$ cat config.mk
export PLATFORM = ihp-sg13g2
export DESIGN_NAME = ms_muldiv_seq_flat
export DESIGN_NICKNAME = d
export VERILOG_FILES = /design/src/rtl/ms_muldiv_seq_pkg.sv /design/src/rtl/ms_muldiv_seq_if.sv /design/src/rtl/ms_muldiv_seq_start_sync.sv /design/src/rtl/ms_muldiv_seq.sv /design/src/flat_wrapper.sv
export SDC_FILE = /design/constraint.sdc
export NUM_CORES = 1
export LEC_CHECK = 0
export BUFFER_PORTS_ARGS = -buffer_cell sg13g2_buf_1
export CAP_MARGIN = 10
export CORE_MARGIN = 20
export CORE_UTILIZATION = 29
export CTS_CLUSTER_SIZE = 8
export DETAILED_ROUTE_END_ITERATION = 10
export GPL_TIMING_DRIVEN = 0
export PLACE_DENSITY = 0.51
export SLEW_MARGIN = 15
export SYNTH_ARGS = -nofsm -noshare
export SYNTH_HDL_FRONTEND = slang
export SYNTH_SLANG_ARGS = --single-unit
$ cat constraint.sdc
create_clock -name i_clk -period 2.4 [get_ports i_clk]
set_clock_uncertainty 0.2 [all_clocks]
set_input_delay 0.48 -clock i_clk [delete_from_list [all_inputs] [get_ports i_clk]]
set_output_delay 0.48 -clock i_clk [all_outputs]
set_load 0.005 [all_outputs]
$ cat src/rtl/ms_muldiv_seq_pkg.sv
// Shared types and helpers for the sequential multiply/divide unit.
package pkg_mult;

    localparam int DW_DEF  = 16;
    localparam int DW2_DEF = 2 * DW_DEF;

    typedef enum logic [1:0] {
        OP_MULU = 2'b00,
        OP_MULS = 2'b01,
        OP_DIVU = 2'b10,
        OP_DIVS = 2'b11
    } op_e;

    typedef enum logic [1:0] {
        S_IDLE = 2'b00,
        S_CALC = 2'b01,
        S_FIX  = 2'b10
    } state_e;

    // Input is pre-extended to 33 bits; callers keep the low DW+1 bits, which
    // is enough to hold |-2^(DW-1)| without overflow.
    function automatic logic [32:0] abs_ext(input logic signed [32:0] v);
        return v[32] ? 33'(-v) : 33'(v);
    endfunction

endpackage

$ cat src/rtl/ms_muldiv_seq_if.sv
// Operand/result bus between the switch bank, the arithmetic unit and the LED bank.
interface ms_muldiv_seq_if
    import pkg_mult::*;
#(
    parameter int DW = DW_DEF
);
    localparam int DW2 = 2 * DW;

    logic           i_start;
    logic [1:0]     i_op;
    logic [DW2-1:0] i_sw;
    logic [DW2-1:0] o_led;
    logic           o_ready;
    logic           o_done;
    logic           o_err;

    modport master (output i_start, i_op, i_sw, input o_led, o_ready, o_done, o_err);
    modport slave  (input i_start, i_op, i_sw, output o_led, o_ready, o_done, o_err);

endinterface

$ cat src/rtl/ms_muldiv_seq_start_sync.sv
// Synchronises the active-low push-button start and emits one pulse per falling edge.
module ms_start_sync
    import pkg_mult::*;
#(
    parameter int SYNC_STAGES = 2
) (
    input  logic i_clk,
    input  logic i_rst,
    input  logic i_start,
    output logic o_accept
);

    // Bits [SYNC_STAGES-1:0] are the synchroniser; the top bit is the edge-detect history.
    logic [SYNC_STAGES:0] r_sync;

    always_ff @(posedge i_clk or negedge i_rst) begin
        if (!i_rst) begin
            r_sync <= '1;
        end else begin
            r_sync <= {r_sync[SYNC_STAGES-1:0], i_start};
        end
    end

    assign o_accept = r_sync[SYNC_STAGES] & ~r_sync[SYNC_STAGES-1];

endmodule

$ cat src/rtl/ms_muldiv_seq.sv
// Radix-2 sequential signed/unsigned multiply and restoring divide, one bit per clock.
module ms_muldiv_seq
    import pkg_mult::*;
#(
    parameter int  DW          = DW_DEF,
    parameter int  SYNC_STAGES = 2,
    localparam int DW2         = 2 * DW
) (
    input logic            i_clk,
    input logic            i_rst,
    ms_muldiv_seq_if.slave bus
);

    localparam int CW = $clog2(DW);

    state_e          r_state, w_state_nxt;
    op_e             r_op;
    logic [CW-1:0]   r_cnt;
    logic [DW2:0]    r_acc, w_acc_nxt;
    logic [DW-1:0]   r_a;
    logic [DW:0]     r_ma, r_mb;
    logic            r_sa, r_sb, r_dz;
    logic [DW2-1:0]  r_led;
    logic            r_done, r_err;

    logic            w_accept, w_ready, w_load, w_signed, w_div;
    logic [DW-1:0]   w_a_in, w_b_in;
    logic signed [32:0] w_a_ext, w_b_ext;
    logic [DW:0]     w_ma, w_mb, w_upper, w_sum, w_shl;
    logic [DW+1:0]   w_diff;

    ms_start_sync #(.SYNC_STAGES(SYNC_STAGES)) u_sync (
        .i_clk    (i_clk),
        .i_rst    (i_rst),
        .i_start  (bus.i_start),
        .o_accept (w_accept)
    );

    assign w_signed = bus.i_op[0];
    assign w_div    = bus.i_op[1];
    assign w_a_in   = bus.i_sw[DW2-1:DW];
    assign w_b_in   = bus.i_sw[DW-1:0];
    assign w_a_ext  = signed'({{(33-DW){w_signed & w_a_in[DW-1]}}, w_a_in});
    assign w_b_ext  = signed'({{(33-DW){w_signed & w_b_in[DW-1]}}, w_b_in});
    assign w_ma     = (DW+1)'(abs_ext(w_a_ext));
    assign w_mb     = (DW+1)'(abs_ext(w_b_ext));

    // Ready stays low through the done cycle so the two never overlap.
    assign w_ready = (r_state == S_IDLE) && !r_done;
    assign w_load  = w_ready && w_accept;

    function automatic logic [DW2-1:0] fix_result(input op_e op, input logic [DW2-1:0] acc,
                                                  input logic [DW-1:0] a_raw,
                                                  input logic sa, input logic sb, input logic dz);
        logic [DW-1:0]  q, r;
        logic [DW2-1:0] res;
        q = acc[DW-1:0];
        r = acc[DW2-1:DW];
        if (op == OP_DIVS) begin
            if (sa ^ sb) q = -q;
            if (sa)      r = -r;
        end
        case (op)
            OP_MULU: res = acc;
            OP_MULS: res = (sa ^ sb) ? -acc : acc;
            default: res = dz ? {a_raw, {DW{1'b1}}} : {r, q};
        endcase
        return res;
    endfunction

    // Mul: acc = {partial sum, multiplier}; Div: acc = {remainder, dividend/quotient}.
    always_comb begin
        w_upper = r_acc[DW2:DW];
        w_sum   = r_acc[0] ? w_upper + r_ma : w_upper;
        w_shl   = r_acc[DW2-1:DW-1];
        w_diff  = {1'b0, w_shl} - {1'b0, r_mb};
        if (!r_op[1]) begin
            w_acc_nxt = {1'b0, w_sum, r_acc[DW-1:1]};
        end else if (w_diff[DW+1]) begin
            w_acc_nxt = {w_shl, r_acc[DW-2:0], 1'b0};
        end else begin
            w_acc_nxt = {w_diff[DW:0], r_acc[DW-2:0], 1'b1};
        end
    end

    always_comb begin
        w_state_nxt = r_state;
        case (r_state)
            S_IDLE:  if (w_load) w_state_nxt = S_CALC;
            S_CALC:  if (r_dz || r_cnt == CW'(DW-1)) w_state_nxt = S_FIX;
            S_FIX:   w_state_nxt = S_IDLE;
            default: w_state_nxt = S_IDLE;
        endcase
    end

    always_ff @(posedge i_clk or negedge i_rst) begin
        if (!i_rst) begin
            r_state <= S_IDLE;
            r_cnt   <= '0;
            r_led   <= '0;
            r_done  <= 1'b0;
            r_err   <= 1'b0;
        end else begin
            r_state <= w_state_nxt;
            r_done  <= 1'b0;
            if (w_load) begin
                r_cnt <= '0;
                r_err <= 1'b0;
            end else if (r_state == S_CALC) begin
                r_cnt <= r_cnt + 1'b1;
            end
            if (r_state == S_FIX) begin
                r_led  <= fix_result(r_op, r_acc[DW2-1:0], r_a, r_sa, r_sb, r_dz);
                r_done <= 1'b1;
                r_err  <= r_dz;
            end
        end
    end

    always_ff @(posedge i_clk) begin
        if (w_load) begin
            r_op  <= op_e'(bus.i_op);
            r_a   <= w_a_in;
            r_ma  <= w_ma;
            r_mb  <= w_mb;
            r_sa  <= w_a_ext[32];
            r_sb  <= w_b_ext[32];
            r_dz  <= w_div && (w_b_in == '0);
            r_acc <= {{(DW+1){1'b0}}, w_div ? w_ma[DW-1:0] : w_mb[DW-1:0]};
        end else if (r_state == S_CALC) begin
            r_acc <= w_acc_nxt;
        end
    end

    assign bus.o_led   = r_led;
    assign bus.o_ready = w_ready;
    assign bus.o_done  = r_done;
    assign bus.o_err   = r_err;

endmodule

$ cat src/flat_wrapper.sv
// flat-port wrapper written by rule: the top's interface ports become plain ports
module ms_muldiv_seq_flat import pkg_mult::*;
#(
    parameter int  DW          = DW_DEF,
    parameter int  SYNC_STAGES = 2,
    localparam int DW2         = 2 * DW
)
  (i_clk, i_rst, bus_i_start, bus_i_op, bus_i_sw, bus_o_led, bus_o_ready, bus_o_done, bus_o_err);
  ms_muldiv_seq_if #(.DW(DW)) bus_i ();
  input logic i_clk;
  input logic i_rst;
  input wire logic [$bits(bus_i.i_start)-1:0] bus_i_start;
  input wire logic [$bits(bus_i.i_op)-1:0] bus_i_op;
  input wire logic [$bits(bus_i.i_sw)-1:0] bus_i_sw;
  output wire logic [$bits(bus_i.o_led)-1:0] bus_o_led;
  output wire logic [$bits(bus_i.o_ready)-1:0] bus_o_ready;
  output wire logic [$bits(bus_i.o_done)-1:0] bus_o_done;
  output wire logic [$bits(bus_i.o_err)-1:0] bus_o_err;
  assign bus_i.i_start = bus_i_start;
  assign bus_i.i_op = bus_i_op;
  assign bus_i.i_sw = bus_i_sw;
  assign bus_o_led = bus_i.o_led;
  assign bus_o_ready = bus_i.o_ready;
  assign bus_o_done = bus_i.o_done;
  assign bus_o_err = bus_i.o_err;
  ms_muldiv_seq #(.DW(DW), .SYNC_STAGES(SYNC_STAGES)) u_core (.i_clk(i_clk), .i_rst(i_rst), .bus(bus_i));
endmodule
$ cat ihp-sg13g2_excerpts/config.mk
# From ihp-sg13g2/config.mk (excerpt)
# The design's config.mk overrides what is set with ?=.
export DONT_USE_CELLS += \
sg13g2_lgcp_1 \
sg13g2_sighold \
sg13g2_slgcp_1 \
sg13g2_dfrbp_2
export CORE_MARGIN ?= 17.5
export PLACE_DENSITY ?= 0.65
export MIN_ROUTING_LAYER    ?= Metal2
export MAX_ROUTING_LAYER    ?= Metal5
$ cat ihp-sg13g2_excerpts/tech.lef
# From ihp-sg13g2/lef/sg13g2_tech.lef (excerpt)
LAYER Metal2
  TYPE ROUTING ;
  DIRECTION VERTICAL ;
  PITCH 0.48 ;
  WIDTH 0.20 ;
END Metal2
LAYER Metal3
  TYPE ROUTING ;
  DIRECTION HORIZONTAL ;
  PITCH 0.42 ;
  WIDTH 0.20 ;
END Metal3
LAYER Metal4
  TYPE ROUTING ;
  DIRECTION VERTICAL ;
  PITCH 0.48 ;
  WIDTH 0.20 ;
END Metal4
LAYER Metal5
  TYPE ROUTING ;
  DIRECTION HORIZONTAL ;
  PITCH 0.42 ;
  WIDTH 0.20 ;
END Metal5
# From ihp-sg13g2/lef/sg13g2_stdcell.lef (excerpt)
SITE CoreSite
  CLASS CORE ;
  SIZE 0.48 BY 3.78 ;
END CoreSite
$ cat ihp-sg13g2_excerpts/setRC.tcl
# From ihp-sg13g2/setRC.tcl (excerpt)
# kohm/um and pF/um, for estimates until the routed wires are extracted.
set_layer_rc -layer Metal2 -resistance 2.53519E-03 -capacitance 1.69121E-04
set_layer_rc -layer Metal3 -resistance 1.54329E-03 -capacitance 1.82832E-04
set_layer_rc -layer Metal4 -resistance 6.31424E-04 -capacitance 1.66454E-04
set_layer_rc -layer Metal5 -resistance 6.84051E-04 -capacitance 8.57431E-05
set_wire_rc -signal -resistance 2.07259E-03 -capacitance 1.73072E-04
set_wire_rc -clock -resistance 2.48603E-03 -capacitance 1.44812E-04
$ cat ihp-sg13g2_excerpts/cells.lib
/* Excerpt of the cell library that the flow read, with its values unchanged. Cells: for some kinds
   of gate, the type with the most instances after synthesis of the first run. Some cells of the
   worst setup path after synthesis of the first run are included. Some of that path's arcs have
   their delay table, in full. The other tables are samples, cut to their first index points.
   Everything else is left out. */
/* ihp-sg13g2/lib/sg13g2_stdcell_typ_1p20V_25C.lib */
library (sg13g2_stdcell_typ_1p20V_25C) {
  delay_model : table_lookup;
  capacitive_load_unit (1,pf);
  leakage_power_unit : "1pW";
  time_unit : "1ns";
  voltage_unit : "1V";
  nom_temperature : 25;
  nom_voltage : 1.2;
  operating_conditions (sg13g2_stdcell_typ_1p20V_25C) {
    process : 1;
    temperature : 25;
    voltage : 1.2;
  }
  power_lut_template (POWER_7x7ds1) {
    variable_1 : input_transition_time;
    variable_2 : total_output_net_capacitance;
  }
  lu_table_template (TIMING_DELAY_7x7ds1) {
    variable_1 : input_net_transition;
    variable_2 : total_output_net_capacitance;
  }
  power_lut_template (passive_POWER_7x1ds1) {
    variable_1 : input_transition_time;
  }
  cell (sg13g2_dfrbpq_1) {
    area : 48.9888;
    cell_leakage_power : 510.516;
    pin (Q) {
      direction : "output";
      function : "IQ";
    }
    pin (CLK) {
      direction : "input";
      capacitance : 0.00276968;
      rise_capacitance : 0.00296935;
      fall_capacitance : 0.00253673;
      internal_power () {
        rise_power (passive_POWER_7x1ds1) {
          index_1 ("0.0186, 0.0966");
          values ( \
            "0.0110468, 0.0106605" \
          );
        }
      }
    }
    pin (D) {
      direction : "input";
      capacitance : 0.00141962;
      rise_capacitance : 0.00140953;
      fall_capacitance : 0.00142972;
    }
    pin (RESET_B) {
      direction : "input";
      capacitance : 0.00508666;
      rise_capacitance : 0.00509659;
      fall_capacitance : 0.00507838;
    }
    ff (IQ,IQN) {
      clear : "RESET_B'";
      clocked_on : "CLK";
      next_state : "D";
    }
  }
  cell (sg13g2_mux2_1) {
    area : 18.144;
    pin (X) {
      direction : "output";
      function : "(!S*A0)+(S*A1)";
      timing () {
        related_pin : "A0";
        timing_sense : positive_unate;
        timing_type : combinational;
        cell_fall (TIMING_DELAY_7x7ds1) {
          index_1 ("0.0186, 0.0966, 0.174, 0.3294, 0.6408, 1.263, 2.5074");
          index_2 ("0.001, 0.0234, 0.039, 0.0648, 0.108, 0.18, 0.3");
          values ( \
            "0.0971854, 0.171616, 0.209093, 0.267538, 0.363944, 0.523848, 0.790087", \
            "0.128783, 0.204304, 0.241968, 0.300432, 0.396833, 0.557041, 0.823281", \
            "0.152721, 0.23051, 0.268471, 0.327405, 0.423886, 0.583899, 0.850116", \
            "0.188436, 0.271403, 0.310242, 0.369712, 0.466601, 0.626813, 0.893201", \
            "0.238917, 0.332161, 0.371955, 0.432103, 0.529344, 0.689808, 0.956511", \
            "0.307178, 0.415934, 0.45792, 0.520382, 0.617178, 0.778138, 1.04525", \
            "0.401057, 0.532151, 0.580746, 0.646987, 0.747363, 0.908586, 1.17439" \
          );
        }
      }
    }
    pin (A0) {
      direction : "input";
      capacitance : 0.00278055;
      rise_capacitance : 0.00282301;
      fall_capacitance : 0.00273808;
    }
    pin (A1) {
      direction : "input";
      capacitance : 0.00288461;
      rise_capacitance : 0.0029269;
      fall_capacitance : 0.00284232;
    }
    pin (S) {
      direction : "input";
      capacitance : 0.00505031;
      rise_capacitance : 0.00509659;
      fall_capacitance : 0.00500403;
    }
  }
  cell (sg13g2_nand2_1) {
    area : 7.2576;
    cell_leakage_power : 81.2456;
    pin (Y) {
      direction : "output";
      function : "!(A*B)";
    }
    pin (A) {
      direction : "input";
      capacitance : 0.00288593;
      rise_capacitance : 0.00292764;
      fall_capacitance : 0.00284422;
    }
    pin (B) {
      direction : "input";
      capacitance : 0.00297812;
      rise_capacitance : 0.00309603;
      fall_capacitance : 0.0028602;
    }
  }
  cell (sg13g2_nand3_1) {
    area : 9.072;
    pin (Y) {
      direction : "output";
      function : "!(A*B*C)";
      timing () {
        related_pin : "C";
        timing_sense : negative_unate;
        timing_type : combinational;
        cell_fall (TIMING_DELAY_7x7ds1) {
          index_1 ("0.0186, 0.0966, 0.174, 0.3294, 0.6408, 1.263, 2.5074");
          index_2 ("0.001, 0.0234, 0.039, 0.0648, 0.108, 0.18, 0.3");
          values ( \
            "0.0571511, 0.192513, 0.285443, 0.439264, 0.696317, 1.12471, 1.839", \
            "0.0828929, 0.223763, 0.317191, 0.471129, 0.728545, 1.15743, 1.87152", \
            "0.099889, 0.250183, 0.344842, 0.499122, 0.756678, 1.18554, 1.8998", \
            "0.123249, 0.295429, 0.395541, 0.55316, 0.811579, 1.24064, 1.95658", \
            "0.153729, 0.37037, 0.482429, 0.65214, 0.919915, 1.35218, 2.06685", \
            "0.191117, 0.4857, 0.621321, 0.817591, 1.11162, 1.56554, 2.29138", \
            "0.248953, 0.650458, 0.832689, 1.07665, 1.42319, 1.93123, 2.70611" \
          );
        }
      }
    }
    pin (A) {
      direction : "input";
      capacitance : 0.00287977;
      rise_capacitance : 0.00291574;
      fall_capacitance : 0.0028438;
    }
    pin (B) {
      direction : "input";
      capacitance : 0.00300949;
      rise_capacitance : 0.00311491;
      fall_capacitance : 0.00290407;
    }
    pin (C) {
      direction : "input";
      capacitance : 0.00297917;
      rise_capacitance : 0.00310025;
      fall_capacitance : 0.00285809;
    }
  }
  cell (sg13g2_nor2_1) {
    area : 7.2576;
    cell_leakage_power : 82.9235;
    pin (Y) {
      direction : "output";
      function : "!(A+B)";
    }
    pin (A) {
      direction : "input";
      capacitance : 0.00304068;
      rise_capacitance : 0.00301218;
      fall_capacitance : 0.00306918;
    }
    pin (B) {
      direction : "input";
      capacitance : 0.00291906;
      rise_capacitance : 0.00299277;
      fall_capacitance : 0.00284534;
    }
  }
  cell (sg13g2_o21ai_1) {
    area : 9.072;
    cell_leakage_power : 126.64;
    pin (Y) {
      direction : "output";
      function : "!((A1+A2)*B1)";
    }
    pin (A1) {
      direction : "input";
      capacitance : 0.00337155;
      rise_capacitance : 0.00346418;
      fall_capacitance : 0.00327892;
    }
    pin (A2) {
      direction : "input";
      capacitance : 0.0033406;
      rise_capacitance : 0.00352754;
      fall_capacitance : 0.00315366;
    }
    pin (B1) {
      direction : "input";
      capacitance : 0.00320963;
      rise_capacitance : 0.00329962;
      fall_capacitance : 0.00311964;
    }
  }
  cell (sg13g2_xnor2_1) {
    area : 14.5152;
    cell_leakage_power : 194.767;
    pin (Y) {
      direction : "output";
      function : "!(A^B)";
      internal_power () {
        related_pin : "B";
        rise_power (POWER_7x7ds1) {
          index_1 ("0.0186, 0.0966, 0.174");
          index_2 ("0.001, 0.0234");
          values ( \
            "0.00795466, 0.0079216", \
            "0.00761747, 0.00777512", \
            "0.00762305, 0.00778906" \
          );
        }
      }
    }
    pin (A) {
      direction : "input";
      capacitance : 0.00562179;
      rise_capacitance : 0.00565498;
      fall_capacitance : 0.0055886;
    }
    pin (B) {
      direction : "input";
      capacitance : 0.00508831;
      rise_capacitance : 0.00510961;
      fall_capacitance : 0.00506701;
    }
  }
}
# After elaboration in Yosys (flattened, before gate mapping)
# Index checks and enable logic that the tools add are counted.
[totals]
ff_bits = 131
input_bits = 37
output_inout_bits = 35
word_cells = 71
[classes]
addsub = 8
n_eq_ne = 7
muxes = 23
n_bitwise = 5
reduce_logical = 11
[ops]
columns = ["cell", "count"]
rows = [
  ["$mux W16", 9],
  ["$mux W33", 2],
  ["$mux W32", 2],
  ["$pmux W32 S2", 1],
  ["$neg A17 Y17", 2],
  ["$neg A16 Y16", 2],
  ["$neg A32 Y32", 1],
  ["$sub A17 B17 Y18", 1],
  ["$add A17 B17 Y17", 1],
  ["$mux W17", 1],
  ["$logic_not A16 Y1", 1],
  ["$mux W4", 2],
  ["$add A4 B1 Y4 const B", 1],
  ["$eq A2 B1 Y1 const B", 2],
  ["$eq A2 B2 Y1 const B", 2],
  ["$eq A4 B4 Y1 const B", 1],
  ["$logic_not A2 Y1", 2],
  ["$mux W2", 2],
  ["$ne A2 B1 Y1 const B", 2],
  ["$pmux W2 S2", 1],
  ["$reduce_bool A2 Y1", 2],
  ["$and A1 B1 Y1", 3],
  ["$logic_and A1 B1 Y1", 3],
  ["$mux W1", 3],
  ["other kinds (5)", 5],
]

# Logic depth before layout (Yosys ltp)
# Gate-level depths: netlist of the first run.
[logic_depth]
depth_word = 5
mapped_depth = 16
ltp_nobuf = 11

# By module
# Synthesis of the first run repeated with hierarchy kept, for this count alone.
[unflattened]
hier_cells = 1117
hier_area_um2 = 16097.3
[modules_own_cells]
columns = ["module", "n_inst", "cells_each", "area_per_inst_um2", "seq_area_each_um2"]
rows = [
  ["ms_muldiv_seq", 1, 1112, 15932.2, 6221.6],
  ["ms_start_sync", 1, 5, 165.1, 147.0],
]

# Worst setup path before layout of the first run
# No wires, ideal clock.
[synth_timing]
kind = "input port to flip-flop"
startpoint = "in bus_i_sw[2]"
endpoint = "reg u_core.r_acc[15]"
setup_ns = 0.117
arrival_ns = 1.873
required_time_ns = 2.083
slack_ns = 0.210
cell_stages = 11
path_buffers = 0
path_cell_list = "nor4_1 > nand3_1 > or3_1 > nor4_1 > nor2b_1 > nand2b_1 > nor2_1 > nand2b_1 > mux2_1 > a221oi_1 > a21o_1"
[synth_via]
elab_chain_len = 4
[synth_lines]
columns = ["element", "line_no", "source"]
rows = [
  ["start, declared", "flat_wrapper.sv:14", "input wire logic [$bits(bus_i.i_sw)-1:0] bus_i_sw;"],
  ["$neg A17 Y17", "ms_muldiv_seq_pkg.sv:23", "return v[32] ? 33'(-v) : 33'(v);"],
  ["$mux W16", "ms_muldiv_seq_pkg.sv:23", ""],
  ["$mux W16", "ms_muldiv_seq.sv:129", "r_acc <= {{(DW+1){1'b0}}, w_div ? w_ma[DW-1:0] : w_mb[DW-1:0]};"],
  ["$mux W16", "ms_muldiv_seq.sv:121", "if (w_load) begin"],
  ["end signal, assigned", "ms_muldiv_seq.sv:129", ""],
  ["end signal, assigned", "ms_muldiv_seq.sv:131", "r_acc <= w_acc_nxt;"],
  ["end, declared", "ms_muldiv_seq.sv:19", "logic [DW2:0] r_acc, w_acc_nxt;"],
]
# Every way passes these cells.
# A chain may end at the register's enable or synchronous reset.

# Final worst setup path of the first run
[layout_timing]
startpoint = "reg u_core.r_ma[0]"
endpoint = "reg u_core.r_acc[31]"
[layout_via]
elab_chain_len = 3
[layout_lines]
columns = ["element", "line_no", "source"]
rows = [
  ["start, declared", "ms_muldiv_seq.sv:21", "logic [DW:0] r_ma, r_mb;"],
  ["start signal, assigned", "ms_muldiv_seq.sv:124", "r_ma <= w_ma;"],
  ["$add A17 B17 Y17", "ms_muldiv_seq.sv:74", "w_sum = r_acc[0] ? w_upper + r_ma : w_upper;"],
  ["$mux W17", "ms_muldiv_seq.sv:74", ""],
  ["$mux W33", "ms_muldiv_seq.sv:77", "if (!r_op[1]) begin"],
]
# Every way passes these cells.

# Cells and area after synthesis of the first run, for the excerpt's cell types
[synth_cells_by_type]
columns = ["lib_cell", "count", "total_area_um2"]
rows = [
  ["dfrbpq_1", 130, 6368.5],
  ["o21ai_1", 126, 1143.1],
  ["nand2_1", 125, 907.2],
  ["nor2_1", 102, 740.3],
  ["xnor2_1", 95, 1378.9],
  ["mux2_1", 45, 816.5],
  ["nand3_1", 40, 362.9],
  ["other types (26)", 531, 5152.7],
  ["total", 1194, 16870.1],
]

# Cell delays on the worst setup path before layout of the first run
# No wires, ideal clock.
[synth_launch]
kind = "input port to flip-flop"
input_arrival_ns = 0.4800
[synth_arcs]
columns = ["lib_cell", "pins", "edges", "input_transition_ns", "output_load_pF", "arc_delay_ns"]
rows = [
  ["nor4_1", "A -> Y", "fall -> rise", 0.0000, 0.0092, 0.2073],
  ["nand3_1", "C -> Y", "rise -> fall", 0.2125, 0.0074, 0.1501],
  ["or3_1", "C -> X", "fall -> fall", 0.0997, 0.0078, 0.1652],
  ["nor4_1", "D -> Y", "fall -> rise", 0.0492, 0.0053, 0.1325],
  ["nor2b_1", "B_N -> Y", "rise -> rise", 0.1525, 0.0061, 0.1512],
  ["nand2b_1", "B -> Y", "rise -> fall", 0.0704, 0.0051, 0.0720],
  ["nor2_1", "B -> Y", "fall -> rise", 0.0488, 0.0061, 0.0758],
  ["nand2b_1", "B -> Y", "rise -> fall", 0.0738, 0.0079, 0.0860],
  ["mux2_1", "A0 -> X", "fall -> fall", 0.0640, 0.0030, 0.1221],
  ["a221oi_1", "A2 -> Y", "fall -> rise", 0.0360, 0.0027, 0.1405],
  ["a21o_1", "B1 -> X", "rise -> rise", 0.1043, 0.0014, 0.0903],
]
[synth_path_end]
arrival_ns = 1.8731
required_time_ns = 2.0827
slack_ns = 0.2096

==> results.yml, run 1 <==
timing:
  setup_tns_ns: 0
  fmax_mhz: 421
  rsz0062_at_grt: "yes"
  fanout_violations: 1
  maxSlewViolCount: 0
  setup_ws_ns: 0.0229
  setup_viol: 0
  slew_headroom_pct: 79.0
  min_period_over_period_pct: 99.0
  tightestPinTransition_ns: 0.527
  fin_crit_ns: 2.38
  hold_violations: 0
yosys:
  syn_inst: 1194
  yosysTopAreaCell: "dfrbpq_1"
  ys_types: 33
  synthTopCellsByArea: "dfrbpq_1, xnor2_1, o21ai_1, nand2_1, mux2_1"
  synth.most_common_cell: "dfrbpq_1"
  yosysTopAreaCellShare_pct: 37.8
  synth_area_sq_mm: 0.0169
  synth_warnings: 1
  synth.avg_cell_area_sq_um: 14.1
  synth_ff_type: "dfrbpq_1"
  ys_ff_latch: 130
  synth_commonest_cells: "dfrbpq_1, o21ai_1, nand2_1"
  ys_seq_area_share_pct: 37.8
floorplanning:
  ioPinCount: 72
  initial_core_util_pct: 29.4
  taps: 0
  die_area_sq_mm: 0.0791
  die_w_microns: 281
  num_rows: 63
  core-area_sq_mm: 0.0574
  die_y_microns: 281
clock_network:
  htreeDepth: 5
  clk_latency_ns: 0.38
  clk_pin_slew_ns: 0.02
  root_buffer: "buf_8"
  cts_buffers: 49
  clk_path_buf_depth: 3
  clkSinkCount: 130
  cts_tree: "done"
power_and_ir_drop:
  ir_drop_mv: 15.1
  p_leak_uw: 2.39
  p_per_area_mw_per_mm2: 673
finish:
  area_growth_pct: 23.2
  fin_util_pct: 36.2
  nFillCells: 3789
  fin_area_sq_mm: 0.0208
  diodes: 0
  layout-drive-gt1-share_pct: 8.66
  nets: 1550
  stdcell_count: 1513
drt:
  postRouteAntennaNets: 0
  drt_wl_total_mm: 52.0
  num_vias: 9456
  wire_per_inst_microns: 34.4
  dr.pass1.iters: 5
  via_per_inst: 6.25
  drc: 0
  drt_iter0_markers: 587
setup_path:
  worstPathArrival_ns: 2.42
  reg2reg_depth: 14
  critPathMaxFanout: 5
  critical_path_class: "flip-flop to flip-flop"
  cp_slowest_stage_delay_ns: 0.23
  critPathRequiredTime_ns: 2.45
  crit_top_cell: "o21ai_1"
  cp_cell_sequence: "a22oi_1 -> o21ai_1 -> buf_2 -> a21oi_2 -> a221oi_1 -> a221oi_1 -> buf_4 -> a21o_1 -> and3_1 -> buf_4 -> o21ai_1 -> mux2_1 -> a22oi_1 -> o21ai_1"
  end_kind: "flip-flop"
  crit_path_start_kind: "flip-flop"
  crit_slowest_cell: "dfrbpq_2"
placement:
  portBuffers: 69
  place_ws_ns: -0.576
  dpl.cell_count: 1417
  place_area_sq_mm: 0.0185
  post-dp-hpwl_mm: 41.5
  gp_congestion: 0.507
global_route:
  overflow: 0
  grt_first_pass_wirelength_mm: 74.1
  track_usage_pct: 8.51
  antenna_found_initial: 0
  grt_pass1_vias: 9389
  grt_max_degree: 17
hold_path:
  hold_depth: 0
  hold_path_class: "flip-flop to flip-flop"
run_status:
  violations: "fanout limit"
  status: "complete, but fails checks"
run:
  maxCapViolCount: 0
per-layer routing:
| metal | vias up | GRT usage, % | routed length, microns |
|---|---|---|---|
| Metal4 | 6 | 0.0542 | 2540 |
| Metal5 | - | 0 | 76 |
| Metal3 | 353 | 14.6 | 24500 |
| Metal1 | 4698 | - | - |
| Metal2 | 4399 | 19.9 | 24900 |
report_power, final:
| part | total (uW) | internal (uW) | switching, uW |
|---|---|---|---|
| combinational | 6490 | 2810 | 3680 |
| clock | 2840 | 1980 | 865 |
| sequential | 4650 | 4260 | 390 |
timing repair:
| item | CTS | global route |
|---|---|---|
| resized for setup | 34 | 40 |
| cloned | 0 | 0 |
| setup buffers | 23 | 25 |
| hold buffers | 2 | 0 |
| pin swaps | 18 | 32 |
| endpoints found under the hold margin | 2 | 0 |
| endpoints found under the setup margin | 36 | 28 |
stage by stage:
stage / hold slack (ns) / total power, uW
floorplan: -0.0164 / 8710
global placement: -0.0132 / 10200
detailed placement: -0.0158 / 10500
CTS: 0.0101 / 13700
global route: 0.0226 / 14800
finish: 0.00939 / 14000
sequential cells by signal, indices dropped and copies added, names as in the netlist, 2 cells and up:
signal,flops
u_core.r_op,2
u_core.u_sync.r_sync,3
u_core.r_cnt,4
u_core.bus.o_led,32
u_core.r_acc,33
u_core.r_ma,17
u_core.r_a,15
u_core.r_state,2
u_core.r_mb,17
layout by cell type, fill, tap and decap left out, types with 9 or more instances in the layout:
master,n
a22oi_1,53
nor2b_1,22
buf_8,49
nand3b_1,13
and3_1,10
buf_16,18
buf_4,11
nor3_1,22
buf_1,240
xnor2_1,95
a21oi_1,84
nand2_1,120
nor2_1,101
dfrbpq_1,125
tiehi,87
a221oi_1,15
o21ai_1,126
nand2b_1,21
nor4_2,9
and2_1,28
buf_2,18
nand3_1,40
xor2_1,34
mux2_1,45
inv_1,64
cell families after synthesis:
logic type      share of synthesized area (%)
compound gates                           16.6
xor+xnor                                 11.1
buf+inv                                  7.70
flops                                    37.8
mux                                      4.84
other cells                            0.0430
simple gates                             22.0
critical path: cells and delay by family, from the launching register on:
family | cells | cell delay, ns
compound gates | 9 | 1.20
buf+inv | 3 | 0.33
simple gates | 1 | 0.08
flops | 1 | 0.23
mux | 1 | 0.21
cell type report:
class,instances,area [sq um],area share (%)
Sequential cell,130,6380,30.7
Timing Repair Buffer,183,1560,7.51
Inverter,63,348,1.68
Buffer,106,1010,4.83
Tie cell,87,631,3.04
Multi-Input combinational cell,893,9350,45.0
Clock buffer,49,1500,7.23
Clock inverter,2,10.9,0.0524
worst paths after layout:
kind / startpoint / end / slack [ns]
max: u_core.r_ma[0]$_DFFE_PP_ / u_core.r_acc[31]$_SDFFE_PP0P_ / 0.02
min: u_core.u_sync.r_sync[1]$_DFF_PN1_ / u_core.u_sync.r_sync[2]$_DFF_PN1_ / 0.009
max reg2reg: u_core.r_ma[0]$_DFFE_PP_ / u_core.r_acc[31]$_SDFFE_PP0P_ / 0.02
min reg2reg: u_core.u_sync.r_sync[1]$_DFF_PN1_ / u_core.u_sync.r_sync[2]$_DFF_PN1_ / 0.009
max in group asynchronous: i_rst / u_core.u_sync.r_sync[0]$_DFF_PN1_ / 1.21
min in group asynchronous: i_rst / u_core.bus.o_led[9]$_DFFE_PN0P_ / 0.22
Note: power is estimated with default switching activity, not from simulation.
==> run 2: changes to the inputs <==
==> constraint.sdc (replaced) <==
create_clock -name i_clk -period 2.63 [get_ports i_clk]
set_clock_uncertainty 0.2 [all_clocks]
set_input_delay 0.526 -clock i_clk [delete_from_list [all_inputs] [get_ports i_clk]]
set_output_delay 0.526 -clock i_clk [all_outputs]
set_load 0.005 [all_outputs]
==> results.yml, run 2 (synthesis gave the netlist of run 1 again) <==
run_status:
  status: "complete, but fails checks"
  violations: "fanout limit"
power_and_ir_drop:
  power.total_uw: 12500
  ir_drop_mv: 21.8
  p_leak_uw: 2.41
  p_per_area_mw_per_mm2: 614
finish:
  regMostFlops: "u_core.r_acc"
  largest_reg_flops: 33
  layout-drive-gt1-share_pct: 6.93
  final_cell_mix: "buf_1, dfrbpq_1, o21ai_1"
  nFillCells: 3823
  fin_area_sq_mm: 0.0203
  nets: 1524
  area_growth_pct: 20.4
  mostFrequentLayoutCell: "buf_1"
  diodes: 0
floorplanning:
  die_area_sq_mm: 0.0791
  num_rows: 63
  core-area_sq_mm: 0.0574
  die_y_microns: 281
  die_w_microns: 281
  taps: 0
  ioPinCount: 72
  initial_core_util_pct: 29.4
setup_path:
  cp_top_family: "simple AND/OR/NAND/NOR gates"
  critical_path_class: "flip-flop to flip-flop"
  crit_slowest_cell: "nor4_2"
  end_kind: "flip-flop"
  worstPathArrival_ns: 2.53
  cp_cell_sequence: "buf_4 -> buf_4 -> nor4_2 -> inv_1 -> nor4_2 -> nand2_2 -> nor4_2 -> nor2b_1 -> nor2b_1 -> buf_4 -> buf_8 -> buf_2 -> a21oi_1 -> xnor2_1 -> o21ai_1"
  crit_buf_inv: 6
  critPathRequiredTime_ns: 2.66
  cp_slowest_stage_delay_ns: 0.21
  crit_path_start_kind: "flip-flop"
  critPathMaxFanout: 8
clock_network:
  clkSinkCount: 130
  clk_path_buf_depth: 3
  clk_latency_ns: 0.38
  cts_tree: "done"
  cts_buffers: 49
  clk_pin_slew_ns: 0.02
  root_buffer: "buf_8"
  htreeDepth: 5
timing:
  rsz0062_at_grt: "yes"
  fin_crit_ns: 2.50
  setup_tns_ns: 0
  slew_headroom_pct: 78.6
  holdWs_ns: 0.00789
  fmax_mhz: 400
  tightestPinTransition_ns: 0.536
  maxSlewViolCount: 0
  setup_viol: 0
  hold_violations: 0
  fanout_violations: 1
  min_period_over_period_pct: 94.9
global_route:
  antenna_found_initial: 0
  overflow: 0
  grt_pass1_vias: 9267
  track_usage_pct: 8.44
  grt_max_degree: 17
  grt_first_pass_wirelength_mm: 73.4
drt:
  wire_per_inst_microns: 34.7
  postRouteAntennaNets: 0
  drt_wl_total_mm: 51.6
  drc: 0
  num_vias: 9334
  dr.pass1.iters: 4
  via_per_inst: 6.28
  drt_iter0_markers: 519
hold_path:
  hold_path_class: "flip-flop to flip-flop"
placement:
  gp_congestion: 0.507
  place_area_sq_mm: 0.0185
  portBuffers: 69
  post-dp-hpwl_mm: 41.5
run:
  maxCapViolCount: 0
==> run 2: cell count changes in the layout (fill, tap and decap cells not counted), sizes merged <==
cell	previous run	this run
buf	336	310
==> run 2: final timing paths <==
path | from | to | slack, ns | depth (start not counted)
hold reg to reg | u_core.u_sync.r_sync[1]$_DFF_PN1_ | u_core.u_sync.r_sync[2]$_DFF_PN1_ | 0.008 | 0
min in group asynchronous | i_rst | u_core.bus.o_led[9]$_DFFE_PN0P_ | 0.26 | 2
setup / recovery | u_core.r_acc[0]$_DFFE_PP_ | u_core.bus.o_led[20]$_DFFE_PN0P_ | 0.13 | 15
max in group asynchronous | i_rst | u_core.u_sync.r_sync[0]$_DFF_PN1_ | 1.38 | 4
hold / removal | u_core.u_sync.r_sync[1]$_DFF_PN1_ | u_core.u_sync.r_sync[2]$_DFF_PN1_ | 0.008 | 0
setup reg to reg | u_core.r_acc[0]$_DFFE_PP_ | u_core.bus.o_led[20]$_DFFE_PN0P_ | 0.13 | 15
==> run 2: area by class of cell <==
cell class | instances | area, sq um | area share [%]
Timing Repair Buffer | 156 | 1230 | 6.04
Clock buffer | 49 | 1500 | 7.40
Tie cell | 87 | 631 | 3.11
Sequential cell | 130 | 6370 | 31.4
Buffer | 107 | 971 | 4.78
Clock inverter | 2 | 10.9 | 0.0536
Inverter | 63 | 345 | 1.70
Multi-Input combinational cell | 893 | 9260 | 45.6
==> run 2: worst reg2reg max path: stages (launching register included) <==
cell	delay (ns)
dfrbpq_1	0.17
buf_4	0.09
buf_4	0.14
nor4_2	0.18
inv_1	0.08
nor4_2	0.21
nand2_2	0.13
nor4_2	0.15
nor2b_1	0.16
nor2b_1	0.14
buf_4	0.15
buf_8	0.09
buf_2	0.14
a21oi_1	0.10
xnor2_1	0.12
o21ai_1	0.10
==> run 2: what timing repair did <==
item | 4_1_cts | 5_1_grt
setup buffers | 2 | 15
endpoints found under the setup margin | 19 | 20
endpoints found under the hold margin | 1 | 1
gates resized for setup | 12 | 19
pin swaps | 2 | 15
hold buffers | 1 | 1
==> run 2: through the flow <==
step                      worst slack, ns  utilization [%]  cells
after floorplan                     0.394                -   1280
after global placement             -0.338             31.4   1349
after detailed placement           -0.392             32.2   1417
after CTS                        0.000911             35.0   1471
after global routing              -0.0255             35.4   1487
final                               0.133             35.4   1487
==> run 2: routing by layer <==
layer   GRT usage (%)  vias to the layer above  wire length (microns)
Metal1              -                     4646                      -
Metal4         0.0651                        8                   1860
Metal2           19.8                     4409                  25500
Metal3           14.4                      271                  24300
Metal5              0                        -                     36
==> run 2: power by group <==
group / internal, uW / switching [uW]
clock network: 1800 / 789
logic: 2340 / 3300
registers: 3890 / 347
==> run 3: changes to the inputs <==
--- a/config.mk
+++ b/config.mk
@@ -13,6 +13,8 @@
 export DETAILED_ROUTE_END_ITERATION = 10
 export GPL_TIMING_DRIVEN = 0
 export PLACE_DENSITY = 0.51
+export RECOVER_POWER = 100
+export SETUP_SLACK_MARGIN = 0.15
 export SLEW_MARGIN = 15
 export SYNTH_ARGS = -nofsm -noshare
 export SYNTH_HDL_FRONTEND = slang
==> results.yml, run 3 (synthesis gave the netlist of run 1 again) <==
finish:
  final_cell_mix: "buf_1, o21ai_1, dfrbpq_1"
  stdcell_count: 1507
  layout-drive-gt1-share_pct: 7.63
  mostFrequentLayoutCell: "buf_1"
  regMostFlops: "u_core.r_acc"
  diodes: 0
  area_growth_pct: 22.7
  fin_util_pct: 36.1
  largest_reg_flops: 33
  nets: 1544
hold_path:
  hold_depth: 0
  hold_path_class: "flip-flop to flip-flop"
  min_from: "u_core.u_sync.r_sync[1]$_DFF_PN1_"
  min_to: "u_core.u_sync.r_sync[2]$_DFF_PN1_"
clock_network:
  clk_pin_slew_ns: 0.03
  cts_tree: "done"
  cts_buffers: 49
  clkSinkCount: 130
  root_buffer: "buf_8"
  clk_path_buf_depth: 3
  clk_latency_ns: 0.38
  htreeDepth: 5
placement:
  post-dp-hpwl_mm: 41.5
  place_ws_ns: -0.392
  gp_congestion: 0.507
  portBuffers: 69
  dpl.cell_count: 1417
timing:
  rsz0062_at_grt: "yes"
  slew_headroom_pct: 79.4
  maxSlewViolCount: 0
  fin_crit_ns: 2.44
  tightestPinTransition_ns: 0.516
  fmax_mhz: 409
  min_period_over_period_pct: 92.9
  setup_viol: 0
  hold_violations: 0
  holdWs_ns: 0.00789
  setup_ws_ns: 0.187
  fanout_violations: 1
global_route:
  grt_max_degree: 17
  grt_first_pass_wirelength_mm: 73.8
  grt_pass1_vias: 9321
  overflow: 0
  antenna_found_initial: 0
  track_usage_pct: 8.47
drt:
  dr.pass1.iters: 4
  wire_per_inst_microns: 34.5
  drt_iter0_markers: 537
  num_vias: 9400
  via_per_inst: 6.24
  postRouteAntennaNets: 0
  drt_wl_total_mm: 52.0
  drc: 0
run_status:
  status: "complete, but fails checks"
  violations: "fanout limit"
setup_path:
  rr_endpoint: "u_core.r_acc[31]$_SDFFE_PP0P_"
  cp_cell_sequence: "buf_1 -> nor3_1 -> nand2b_1 -> nor4_2 -> buf_1 -> nand3_1 -> nor3_2 -> nand2b_1 -> nor3_1 -> nand2b_1 -> mux2_1 -> a221oi_1 -> a21o_1"
  reg2reg_depth: 14
  critical_path_class: "input pin to flip-flop"
  crit_slowest_cell: "nand3_1"
  end_kind: "flip-flop"
  crit_path_start_kind: "input pin"
  crit_buf_inv: 2
  cp_slowest_stage_delay_ns: 0.22
  crit_top_cell: "nand2b_1"
  critPathMaxFanout: 4
  worstPathArrival_ns: 2.50
  cp_top_family: "simple AND/OR/NAND/NOR gates"
  r2r_slack_ns: 0.21
  critPathRequiredTime_ns: 2.69
  r2r_start: "u_core.r_acc[24]$_SDFFE_PP0P_"
power_and_ir_drop:
  p_per_area_mw_per_mm2: 616
  power.total_uw: 12800
  p_leak_uw: 2.39
  ir_drop_mv: 17.8
floorplanning:
  core-area_sq_mm: 0.0574
  die_w_microns: 281
  taps: 0
  num_rows: 63
  die_area_sq_mm: 0.0791
  initial_core_util_pct: 29.4
  die_y_microns: 281
  ioPinCount: 72
run:
  maxCapViolCount: 0
[run 3: cell types whose count changed in the layout (fill, tap and decap cells not counted), moves of 3 or more]
cell,change
buf_8,+7
nor2b_2,+5
nor2b_1,-5
buf_1,+17
buf_16,+3
buf_4,-6
[run 3: how the worst max path moves through the flow]
stage                                  start                       endpoint  slack (ns)  cells past startpoint
4_1_cts        u_core.r_acc[19]$_SDFFE_PP0P_  u_core.r_acc[18]$_SDFFE_PP0P_        0.12                     16
6_report                        bus_i_sw[17]     u_core.r_acc[15]$_DFFE_PP_        0.19                     13
2_1_floorplan                    bus_i_sw[2]     u_core.r_acc[15]$_DFFE_PP_        0.39                     11
3_5_place_dp                     bus_i_sw[0]     u_core.r_acc[15]$_DFFE_PP_       -0.39                     12
3_3_place_gp                     bus_i_sw[0]     u_core.r_acc[15]$_DFFE_PP_       -0.34                     12
5_1_grt        u_core.r_acc[21]$_SDFFE_PP0P_  u_core.r_acc[24]$_SDFFE_PP0P_        0.04                     14
[run 3: area by class of cell]
class / count / area (sq um)
Clock buffer: 49 / 1500
Inverter: 63 / 348
Buffer: 107 / 1000
Tie cell: 87 / 631
Multi-Input combinational cell: 893 / 9300
Timing Repair Buffer: 176 / 1530
Clock inverter: 2 / 10.9
Sequential cell: 130 / 6380
Fill cell: 3803 / 36700
[run 3: what timing repair did]
action                     CTS  global route
pin swaps                    7            31
hold buffers                 1             1
setup endpoints to repair   34            28
gates resized for setup     21            45
hold endpoints to repair     1             1
setup buffers               10            27
[run 3: metrics by stage]
stage | setup TNS, ns | area [sq um]
2_1_floorplan | 0 | 17500
3_3_place_gp | -1.57 | 18000
3_5_place_dp | -5.66 | 18500
4_1_cts | 0 | 20200
5_1_grt | 0 | 20700
6_report | 0 | 20700
[run 3: power breakdown]
group | switching [uW] | total (uW) | internal, uW
sequential | 351 | 4240 | 3890
combinational | 3360 | 5930 | 2570
clock | 783 | 2590 | 1800
total | 4500 | 12800 | 8260
[run 3: worst register-to-register path, delay by kind of cell (launching register included)]
| family | cells | stage delay [ns] |
|---|---|---|
| mux | 1 | 0.17 |
| flops | 1 | 0.16 |
| xor+xnor | 1 | 0.14 |
| buf+inv | 4 | 0.40 |
| compound gates | 3 | 0.53 |
| simple gates | 5 | 0.67 |
[run 3: metal layers]
| metal | vias to the layer above | wire length, microns | GRT usage, % |
|---|---|---|---|
| Metal5 | - | 54 | 0 |
| Metal4 | 9 | 2140 | 0.0651 |
| Metal3 | 299 | 24500 | 14.5 |
| Metal2 | 4405 | 25300 | 19.8 |
| Metal1 | 4687 | - | - |
